<file path="config.mk">
export PLATFORM = asap7
export DESIGN_NAME = countdown_timer
export DESIGN_NICKNAME = d
export VERILOG_FILES = /design/src/rtl/countdown_timer_pkg.sv /design/src/rtl/down_count_reg.sv /design/src/rtl/countdown_timer.sv
export SDC_FILE = /design/constraint.sdc
export NUM_CORES = 1
export LEC_CHECK = 0
export ABC_CLOCK_PERIOD_IN_PS = 460
export BUFFER_PORTS_ARGS = -buffer_cell BUFx2_ASAP7_75t_R
export CORE_AREA = 1.2 1.2 5.3 5.5
export CORNER = WC
export CTS_CLUSTER_DIAMETER = 50
export DETAILED_ROUTE_END_ITERATION = 16
export DIE_AREA = 0 0 6.5 6.7
export PLACE_DENSITY = 0.7
export SLEW_MARGIN = 20
export SYNTH_ARGS = -nofsm -noshare
export SYNTH_HDL_FRONTEND = slang
export SYNTH_SLANG_ARGS = --single-unit
</file>
<file path="constraint.sdc">
# times in ps, capacitances in fF
create_clock -name clk -period 460 [get_ports clk]
set_input_delay 92 -clock clk [delete_from_list [all_inputs] [get_ports clk]]
set_output_delay 92 -clock clk [all_outputs]
set_load 0.5 [all_outputs]
</file>
<file path="src/rtl/countdown_timer_pkg.sv">
// Shared definitions for the countdown timer: state encoding and default width.
package countdown_timer_pkg;

  typedef enum logic {
    ST_IDLE = 1'b0,
    ST_RUN  = 1'b1
  } state_t;

  localparam int DEFAULT_WIDTH = 4;

endpackage

</file>
<file path="src/rtl/down_count_reg.sv">
// Loadable down-counting register. Load takes priority over decrement and the
// value saturates at zero so it can never wrap.
module down_count_reg
  import countdown_timer_pkg::*;
#(
  parameter int WIDTH = DEFAULT_WIDTH
) (
  input  logic             clk,
  input  logic             rst,
  input  logic             load,
  input  logic [WIDTH-1:0] load_data,
  input  logic             dec,
  output logic [WIDTH-1:0] value,
  output logic             is_one
);

  // Count register: load wins over decrement; decrement stops at zero.
  always_ff @(posedge clk or posedge rst) begin
    if (rst) begin
      value <= '0;
    end else if (load) begin
      value <= load_data;
    end else if (dec && (value != '0)) begin
      value <= value - WIDTH'(1);
    end
  end

  assign is_one = (value == WIDTH'(1));

endmodule

</file>
<file path="src/rtl/countdown_timer.sv">
// Loadable down counter with start/stop/pause control, optional auto-reload
// and a one-cycle done pulse when the count reaches its terminal value.
module countdown_timer
  import countdown_timer_pkg::*;
#(
  parameter int WIDTH       = DEFAULT_WIDTH,
  parameter bit AUTO_RELOAD = 1'b0
) (
  input  logic             clk,
  input  logic             rst,
  input  logic [WIDTH-1:0] load_val,
  input  logic             start,
  input  logic             stop,
  input  logic             pause,
  output logic [WIDTH-1:0] count,
  output logic             busy,
  output logic             done
);

  state_t           state;
  state_t           next_state;
  logic [WIDTH-1:0] reload;
  logic             reload_we;
  logic             fire_done;
  logic             terminal;
  logic             cnt_load;
  logic [WIDTH-1:0] cnt_data;
  logic             cnt_dec;
  logic             cnt_is_one;

  down_count_reg #(
    .WIDTH(WIDTH)
  ) u_count (
    .clk      (clk),
    .rst      (rst),
    .load     (cnt_load),
    .load_data(cnt_data),
    .dec      (cnt_dec),
    .value    (count),
    .is_one   (cnt_is_one)
  );

  // Terminal event in RUN: natural expiry at count 1, or a retrigger with a
  // zero period. stop always overrides it, and pause blocks only the natural
  // expiry (start outranks pause).
  assign terminal = (state == ST_RUN) && !stop &&
                    ((start && (load_val == '0)) ||
                     (!start && !pause && cnt_is_one));

  // Next-state and counter control, in priority order stop > start > pause > dec.
  always_comb begin
    next_state = state;
    reload_we  = 1'b0;
    fire_done  = 1'b0;
    cnt_load   = 1'b0;
    cnt_data   = '0;
    cnt_dec    = 1'b0;
    if (state == ST_IDLE) begin
      if (!stop && start) begin
        if (load_val != '0) begin
          cnt_load   = 1'b1;
          cnt_data   = load_val;
          reload_we  = 1'b1;
          next_state = ST_RUN;
        end else begin
          // Zero period: immediate done, count is already 0.
          fire_done = 1'b1;
        end
      end
    end else begin
      if (stop) begin
        cnt_load   = 1'b1;
        cnt_data   = '0;
        next_state = ST_IDLE;
      end else if (terminal) begin
        fire_done = 1'b1;
        cnt_load  = 1'b1;
        if (AUTO_RELOAD) begin
          // Reload register only ever holds a nonzero period while running.
          cnt_data = reload;
        end else begin
          cnt_data   = '0;
          next_state = ST_IDLE;
        end
      end else if (start) begin
        // Retrigger with a nonzero period; no done pulse.
        cnt_load  = 1'b1;
        cnt_data  = load_val;
        reload_we = 1'b1;
      end else if (!pause) begin
        cnt_dec = 1'b1;
      end
    end
  end

  // FSM state plus registered busy/done and the latched reload period.
  always_ff @(posedge clk or posedge rst) begin
    if (rst) begin
      state  <= ST_IDLE;
      busy   <= 1'b0;
      done   <= 1'b0;
      reload <= '0;
    end else begin
      state <= next_state;
      busy  <= (next_state == ST_RUN);
      done  <= fire_done;
      if (reload_we) begin
        reload <= load_val;
      end
    end
  end

endmodule
</file>
==> metrics.cfg, run 1 <==
[timing]
maxSlewViolCount = 0
hold_violations = 0
maxSlewHeadroom_pct = 73.00
clock_skew_ps = 2.838
clock.fmax_mhz = 2782
period_needed_ps = 359.4
tightest_slew_ps = 86.38
setup_viol = 0
fin_setup_tns_ps = 0
rsz0062_at_grt = no
fin_crit_sh_pct = 78.13
hold_slack_ps = 54.07

[worst_setup_path]
rr_endpoint = u_count.value[3]
crit_required_ps = 504
startpoint = u_count.value[0]
ff2ff_setup_slack_ps = 101
worstSetupStartpointType = flop
crit_end = u_count.value[3]
ff2ff_path_depth = 4
r2r-start = u_count.value[0]
arrival_ps = 403
critPathMaxFanout = 5
endpoint_kind = flop
worstSetupPathType = reg -> reg

[synthesis]
synth_comb_area_leader = simple AND/OR/NAND/NOR gates
synth-xor-area-share_pct = 0
syn_inst = 55
ys_top_cells_by_area = DFFASRHQNx1 (33%), NOR3x1 (7.0%), BUFx6f (6.3%), AND3x1 (5.1%), INVx1 (5.1%)
synth_compound_area_share_pct = 13.53
synth_top_area_cell = DFFASRHQNx1
synth-simple-area-share_pct = 37.21
synth_fa_ha_area_share_pct = 0
ys_ff_latch = 6
synth_top_area_share_pct = 32.98
synthesis.area_per_instance_um2 = 0.1254
synth_cell_types = 22
yosysSeqAreaShare_pct = 32.98
synthesis.area_um2 = 6.896
ys_warn_count = 1

[cts]
root_buffer = BUFx2
clk_path_buf_depth = 2
cts_tree = done
cts.clk_slew.worst_paths_ps = 20
postCtsSetupRepairBufs = 0
cts_buffers = 3
numClockSinks = 6
hold_buffers = 0
clkLatencyLatePin_ps = 53
cts_resized = 0
h-tree-depth = 1

[floorplan]
dieArea_um2 = 43.55
start_util_pct = 42.04
io_pins = 15
die_h_um = 6.700
core_area_um2 = 16.40
placement_rows = 15
die_w_um = 6.500

[global_route]
grt_pass1_vias = 541
grt.total_usage_pct = 4.244
grt_pass1_wl_um = 228
overflow = 0
grt_max_degree = 10

[drt]
vias_per_cell = 5.475
drtPass1Iterations = 2
drt_iter0_markers = 18
ant_nets = 0
num_vias = 553
route.detailed.drc = 0
routed_wl_um = 142
wl_per_cell_um = 1.406

[final_layout]
nets = 82
fillers = 95
antennaDiodeCount = 0
final_core_util_pct = 52.18
syn_to_final_growth_pct = 24.11
regArea_um2 = 2.274
drive_gt1_share_pct = 36.62
multi_input_area_um2 = 3.499

[outcome]
status = finished, final reports clean

[placement]
gp_congestion = 0.4729
place_hpwl_um = 118.7
numPortBuffers = 14

[power]
vdd_ir_drop_max_mv = 1.303
leakagePower_nw = 72.88
powerDensity_nw_per_um2 = 4348

[hold_path]
hold_path.class = in -> async

[flow_run]
maxCapViolations = 0

==> report_power, final <==
part           total (mW)  switching [mW]  internal, mW
clock             0.00954         0.00440       0.00514
sequential         0.0133         0.00208        0.0112
combinational      0.0144         0.00722       0.00708
==> worst min-delay path by stage <==
| stage | slack [ps] | end |
|---|---|---|
| finish | 54 | u_count.value[1] |
| global route | 53 | u_count.value[1] |
| CTS | 54 | u_count.value[1] |
| detailed placement | 115 | state |
| global placement | 115 | done |
| floorplan | 83 | done |
==> cells in the mapped netlist <==
cell type / count
OR5x1: 2
NOR3x1: 3
AO32x1: 1
AOI21x1: 1
OR4x2: 1
INVx1: 8
TIEHIx1: 1
BUFx6f: 3
AOI22x1: 1
BUFx2: 2
OR4x1: 3
NOR2x1: 4
AND3x1: 4
OA211x2: 3
OR3x1: 2
BUFx3: 1
AND5x1: 1
NAND2x1: 3
AND2x2: 2
OA21x2: 2
DFFASRHQNx1: 6
INVx2: 1
==> cells in the final DEF, fill, tap and decap left out, drive strengths merged <==
| master | synthesis | final |
|---|---|---|
| BUF | 6 | 17 |
| INV | 9 | 9 |
| DFFASRHQN | 6 | 6 |
| TIEHI | 1 | 6 |
| NOR2 | 4 | 4 |
| AND3 | 4 | 4 |
| OR4 | 4 | 4 |
| NOR3 | 3 | 3 |
| NAND2 | 3 | 3 |
| OA211 | 3 | 3 |
| AND2 | 2 | 2 |
| OA21 | 2 | 2 |
| OR3 | 2 | 2 |
| OR5 | 2 | 2 |
| AND5 | 1 | 1 |
| AO32 | 1 | 1 |
| AOI22 | 1 | 1 |
| AOI21 | 1 | 1 |
==> cells by family after synthesis <==
group / Yosys count
AND/OR/NAND/NOR: 25
other: 1
AO/OA/AOI/OAI: 8
flip-flops: 6
buffers and inverters: 15
==> sequential cells by signal, summed over array words and instances (netlist names) <==
signal / flops
done: 1
state: 1
u_count.value: 4
==> worst max-delay path, stage by stage (launching register included) <==
cell and delay [ps]:
DFFASRHQNx1 115, INVx2 40, AND5x1 89, NOR3x1 49
AO32x1 54
==> stage by stage <==
stage	cells	setup slack (ps)	cell area, µm²	power (mW)
6_report	101	100.6	8.558	0.03721
5_1_grt	101	88.52	8.558	0.03893
4_1_cts	101	101.1	8.558	0.03726
3_5_place_dp	98	79.33	8.340	0.02779
3_3_place_gp	98	84.79	8.340	0.02768
2_1_floorplan	60	93.37	7.115	0.02583
==> final cells by class <==
cell class                 count  area share, %
multi-input combinational     33          40.89
clock buffer                   3          2.555
inverter                       9          4.770
sequential                     6          26.58
tie                            6          3.066
timing repair buffer          14          11.93
tap                           30          10.22
==> metal layers <==
metal  track usage, %  vias up  wire, µm
M1                  -      215         -
M2              7.924      295        51
M3              8.384       34        68
M4              3.298        9        16
M5              1.235        0         6
M6                  0        0         0
M7                  0        -         0
Power figures use the tool's default switching activity.
==> run 2, diff against run 1 <==
Settings changed: ABC_CLOCK_PERIOD_IN_PS 460 to 325, PLACE_DENSITY 0.7 to 0.73.
Clock period 460 ps to 325 ps, I/O delays scaled along.
==> run 2 against run 1 <==
- total power increased by 59%
- hold slack worse by 28 ps
- global-route usage rose by 0.55 points
- flip-flop and latch count did not move
- sequential power up 35%
- combinational power grew 92%
- maximum frequency up 11%
- largest power group unchanged
==> metrics.cfg, run 2 (synthesis gave the netlist of run 1 again) <==
[timing]
hold_slack_ps = 26.00  ; -28.07 ps
fin_setup_tns_ps = 0  ; unchanged
clock_skew_ps = 3.415  ; +0.5775 ps
tightest_slew_ps = 79.77  ; -6.611 ps
maxSlewViolCount = 0  ; unchanged
hold_violations = 0  ; unchanged
fin_crit_sh_pct = 99.56  ; +21 points
maxSlewHeadroom_pct = 75.07  ; +2.1 points
clock.fmax_mhz = 3091  ; +11%
rsz0062_at_grt = yes
period_needed_ps = 323.6  ; -35.84 ps
fin_ws_ps = 1.442  ; -99.16 ps
setup_viol = 0  ; unchanged

[worst_setup_path]
endpoint_kind = flop
worstSetupStartpointType = flop
arrival_ps = 371  ; -32 ps
r2r-start = u_count.value[0]
crit_required_ps = 372  ; -131 ps
ff2ff_path_depth = 5  ; +1
critPathMaxFanout = 5  ; unchanged
rr_endpoint = state
ff2ff_setup_slack_ps = 1  ; -99 ps
worstSetupPathType = reg -> reg

[floorplan]
placement_rows = 15  ; unchanged
die_w_um = 6.500  ; unchanged
start_util_pct = 42.04  ; unchanged
io_pins = 15  ; unchanged
core_area_um2 = 16.40  ; unchanged
die_h_um = 6.700  ; unchanged
dieArea_um2 = 43.55  ; unchanged

[power]
vdd_ir_drop_max_mv = 1.429  ; +9.7%
powerDensity_nw_per_um2 = 5939  ; +37%
leakagePower_nw = 95.92  ; +32%
power_mw = 0.05914  ; +59%

[cts]
clk_path_buf_depth = 2  ; unchanged
cts_tree = done
hold_buffers = 0  ; unchanged
clkLatencyLatePin_ps = 53  ; about the same
cts_buffers = 3  ; unchanged
root_buffer = BUFx2
cts.clk_slew.worst_paths_ps = 21  ; about the same
numClockSinks = 6  ; unchanged
h-tree-depth = 1  ; unchanged

[placement]
numPortBuffers = 14  ; unchanged
pre_cts_ws_ps = -11.04  ; -90.36 ps
place_hpwl_um = 129.5  ; +9.1%
dp.cells = 109  ; +11%
gp_congestion = 0.4855  ; +2.7%
placed_cell_area_um2 = 9.433  ; +13%

[final_layout]
antennaDiodeCount = 0  ; unchanged
regMostFlops = u_count.value
final_core_util_pct = 60.71  ; +8.5 points
drive_gt1_share_pct = 52.94  ; +16 points
syn_to_final_growth_pct = 44.40
layout_common_cells = BUFx2 (28), INVx1 (6), DFFASRHQNx1 (6), TIEHIx1 (6), NOR2x1 (4)
reg_top3 = u_count.value (4), done (1), state (1)
largest_reg_flops = 4  ; unchanged
nets = 96  ; +17%
postLayoutCellArea_um2 = 9.958  ; +16%
final_cells = 115  ; +14%
final_common_cell = BUFx2

[global_route]
grt_pass1_wl_um = 255  ; +12%
overflow = 0  ; unchanged
grt_max_degree = 8  ; -2
grt.total_usage_pct = 4.793  ; +0.55 points
grt_pass1_vias = 597  ; +10%

[outcome]
status = finished, final reports clean

[drt]
ant_nets = 0  ; unchanged
route.detailed.drc = 0  ; unchanged
drt_iter0_markers = 0  ; -18
wl_per_cell_um = 1.339  ; -4.8%
routed_wl_um = 154  ; +8.5%
drtPass1Iterations = 1  ; -1
num_vias = 634  ; +15%
vias_per_cell = 5.513  ; +0.69%

[flow_run]
maxCapViolations = 0  ; unchanged

[hold_path]
hold_path.class = in -> async

-- run 2: changes by cell type in the layout (fill, tap and decap cells not counted), sizes merged --
cell / previous run / this run
BUF: 17 / 31
-- run 2: critical path: stages (launching register included) --
cell and delay [ps]:
DFFASRHQNx1 98, INVx2 36, AND5x2 76, BUFx3 34, AOI21x1 15, OA211x2 57
-- run 2: cell type report --
cell class                 count  area (µm²)
fill                         110       6.444
timing repair buffer          28       2.085
tie                            6      0.2624
clock buffer                   3      0.2187
tap                           30      0.8748
multi-input combinational     33       3.805
sequential                     6       2.274
inverter                       9      0.4374
-- run 2: layer usage --
metal / routed length, µm / vias up / GRT usage [%]
M1: - / 243 / -
M4: 15 / 11 / 2.425
M2: 56 / 330 / 9.146
M6: 0 / 0 / 0
M5: 8 / 0 / 2.058
M7: 0 / - / 0
M3: 73 / 50 / 9.832
-- run 2: how the worst max path moves through the flow --
| stage | cells after the start | slack, ps | end | startpoint |
|---|---|---|---|---|
| 2_1_floorplan | 5 | -26 | u_count.value[2] | u_count.value[2] |
| 5_1_grt | 5 | -7 | state | state |
| 3_3_place_gp | 5 | -11 | u_count.value[2] | load_val[3] |
| 3_5_place_dp | 5 | -11 | u_count.value[1] | load_val[3] |
| 4_1_cts | 4 | 0.6 | u_count.value[1] | u_count.value[1] |
| 6_report | 5 | 1 | state | u_count.value[0] |
-- run 2: repair_timing --
item,CTS,global route
hold endpoints to repair,0,0
setup buffers,1,2
resized for setup,2,3
pin swaps,5,3
endpoints found under the setup margin,4,7
-- run 2: report_power, final --
part | internal [mW] | switching [mW]
registers | 0.0159 | 0.00213
clock network | 0.00728 | 0.00622
logic | 0.0146 | 0.0129
total | 0.0378 | 0.0213
==> run 3, diff against run 2 <==
Settings changed: CELL_PAD_IN_SITES_DETAIL_PLACEMENT set to 0, CELL_PAD_IN_SITES_GLOBAL_PLACEMENT set to 2, CORE_AREA 1.2 1.2 5.3 5.5 to not set, CORE_MARGIN set to 1.2, CORE_UTILIZATION set to 28, DIE_AREA 0 0 6.5 6.7 to not set, PLACE_DENSITY 0.73 to not set, PLACE_DENSITY_LB_ADDON set to 0.1.
==> run 3 against run 2 <==
- non-clock buffer count increased by 6
- worst setup slack got worse by 0.73 ps
- design area increased by 6.4%
- via count decreased by 1.1%
- maximum frequency decreased by 0.22%
- critical path depth decreased by 1
- core utilization decreased by 14 points
- global-route usage decreased by 0.69 points
- highest routed layer unchanged
==> metrics.cfg, run 3 (synthesis gave the netlist of run 1 again) <==
[final_layout]
regMostFlops = u_count.value
largest_reg_flops = 4  ; unchanged
layout_common_cells = BUFx2 (31), INVx1 (7), DFFASRHQNx1 (6), TIEHIx1 (6), BUFx3 (6)
final_common_cell = BUFx2
fillers = 141  ; +28%
nets = 102  ; +6.3%
reg_top3 = u_count.value (4), done (1), state (1)
syn_to_final_growth_pct = 53.71
antennaDiodeCount = 0  ; unchanged
drive_gt1_share_pct = 56.04  ; +3.1 points
multi_input_area_um2 = 3.864  ; +1.5%
regArea_um2 = 2.274  ; unchanged

[cts]
cts_buffers = 3  ; unchanged
cts_tree = done
clk_path_buf_depth = 2  ; unchanged
clkLatencyLatePin_ps = 53  ; about the same
root_buffer = BUFx2
numClockSinks = 6  ; unchanged
h-tree-depth = 1  ; unchanged
cts.clk_slew.worst_paths_ps = 20  ; about the same

[power]
vdd_ir_drop_max_mv = 2.308  ; +61%
p_sw_mw = 0.02191  ; +3.0%
leakagePower_nw = 104.2  ; +8.6%
combPwrFrac_pct = 48.9  ; +2.2 points
power_mw = 0.06165  ; +4.2%
powerDensity_nw_per_um2 = 5816  ; -2.1%
p_seq_share_pct = 29.2  ; -1.3 points
swShare_pct = 35.54  ; -0.42 points
p_int_mw = 0.03964  ; +4.9%
pwr-share-clk_pct = 21.9  ; -0.9 points

[outcome]
status = finished, final reports clean

[hold_path]
hold_path.class = in -> async

[placement]
place_hpwl_um = 134.6  ; +3.9%
pre_cts_ws_ps = -14.14  ; -3.106 ps
gp_congestion = 0.4573  ; -5.8%
numPortBuffers = 14  ; unchanged

[drt]
wl_per_cell_um = 1.288  ; -3.8%
num_vias = 627  ; -1.1%
drtPass1Iterations = 2  ; +1
routed_wl_um = 161  ; +4.5%
route.detailed.drc = 0  ; unchanged
ant_nets = 0  ; unchanged
drt_iter0_markers = 20  ; +20
vias_per_cell = 5.016  ; -9.0%

[global_route]
overflow = 0  ; unchanged
grt_pass1_vias = 630  ; +5.5%
grt_max_degree = 8  ; unchanged
grt_pass1_wl_um = 262  ; +2.7%
grt.total_usage_pct = 4.101  ; -0.69 points

[timing]
rsz0062_at_grt = yes
hold_violations = 0  ; unchanged
tightest_slew_ps = 83.82  ; +4.046 ps
maxSlewViolCount = 0  ; unchanged
period_needed_ps = 324.3  ; +0.7288 ps
fin_ws_ps = 0.7134  ; -0.7288 ps
fin_crit_sh_pct = 99.78  ; +0.22 points
setup_viol = 0  ; unchanged
clock_skew_ps = 3.139  ; -0.2769 ps
maxSlewHeadroom_pct = 73.81  ; -1.3 points
clock.fmax_mhz = 3084  ; -0.22%

[worst_setup_path]
crit_required_ps = 372  ; about the same
arrival_ps = 371  ; about the same
r2r-start = state
startpoint = state
crit_path_top_delay_cell = OR4x2
max_stage_delay_ps = 95  ; -3 ps
critPathMaxFanout = 6  ; +1
worstSetupStartpointType = flop
endpoint_kind = flop
crit_chain = OR4x2 -> OR3x1 -> OA21x2 -> OA211x2
worstSetupPathType = reg -> reg

[floorplan]
die_h_um = 7.362  ; +9.9%
start_util_pct = 30.57  ; -11 points
core_area_um2 = 22.56  ; +38%
io_pins = 15  ; unchanged
dieArea_um2 = 54.20  ; +24%
die_w_um = 7.362  ; +13%
placement_rows = 17  ; +2

[flow_run]
maxCapViolations = 0  ; unchanged

run 3: path summary, 6_finish.rpt:
path / cells after the start / end / slack [ps]
max: 4 / u_count.value[2] / 0.7
min: 2 / u_count.value[0] / 27
max reg2reg: 4 / u_count.value[2] / 0.7
min reg2reg: 4 / u_count.value[0] / 150
max in group asynchronous: 2 / done / 273
min in group clk: 2 / u_count.value[3] / 49
run 3: power by group through the flow:
stage	Combinational [mW]	Sequential, mW	Clock [mW]
after global routing	0.0317	0.0183	0.0144
final	0.0301	0.0180	0.0135
after CTS	0.0269	0.0181	0.0135
after floorplan	0.0191	0.0189	0
after global placement	0.0271	0.0183	0
after detailed placement	0.0267	0.0183	0
run 3: cell type report:
class                      count  share of cell area (%)
inverter                       9                   3.989
sequential                     6                   21.46
timing repair buffer          34                   24.21
tap                           34                   9.353
multi-input combinational     33                   36.45
tie                            6                   2.476
clock buffer                   3                   2.063
run 3: critical path: cells and delay by family, from the launching register on:
| family | cells | cell delay (ps) |
|---|---|---|
| AO/OA/AOI/OAI | 2 | 78 |
| flip-flops | 1 | 93 |
| AND/OR/NAND/NOR | 2 | 145 |
run 3: timing repair:
action / in CTS / in global routing
pin swaps: 1 / 8
hold buffers: 0 / 0
endpoints found under the hold margin: 0 / 0
setup buffers: 0 / 5
gates resized for setup: 1 / 4
endpoints found under the setup margin: 3 / 6
run 3: routing by layer:
layer	vias to the layer above	GRT usage [%]	wire length [µm]
M7	-	0	0
M6	0	0	0
M5	0	2.973	11
M4	15	2.011	13
M3	36	8.171	79
M2	321	7.036	57
M1	255	-	-
run 3: stage by stage:
step                      utilization (%)  TNS, ps  cell area, µm²  std cells  hold slack [ps]
after floorplan                         -   -77.04           7.407         60            56.00
after global placement              43.70   -30.07           9.856        117            89.11
after detailed placement            43.70   -29.17           9.856        117            90.07
after CTS                           44.73        0           10.09        120            27.54
after global routing                46.99   -10.69           10.60        125            27.51
final                               46.99        0           10.60        125            27.27
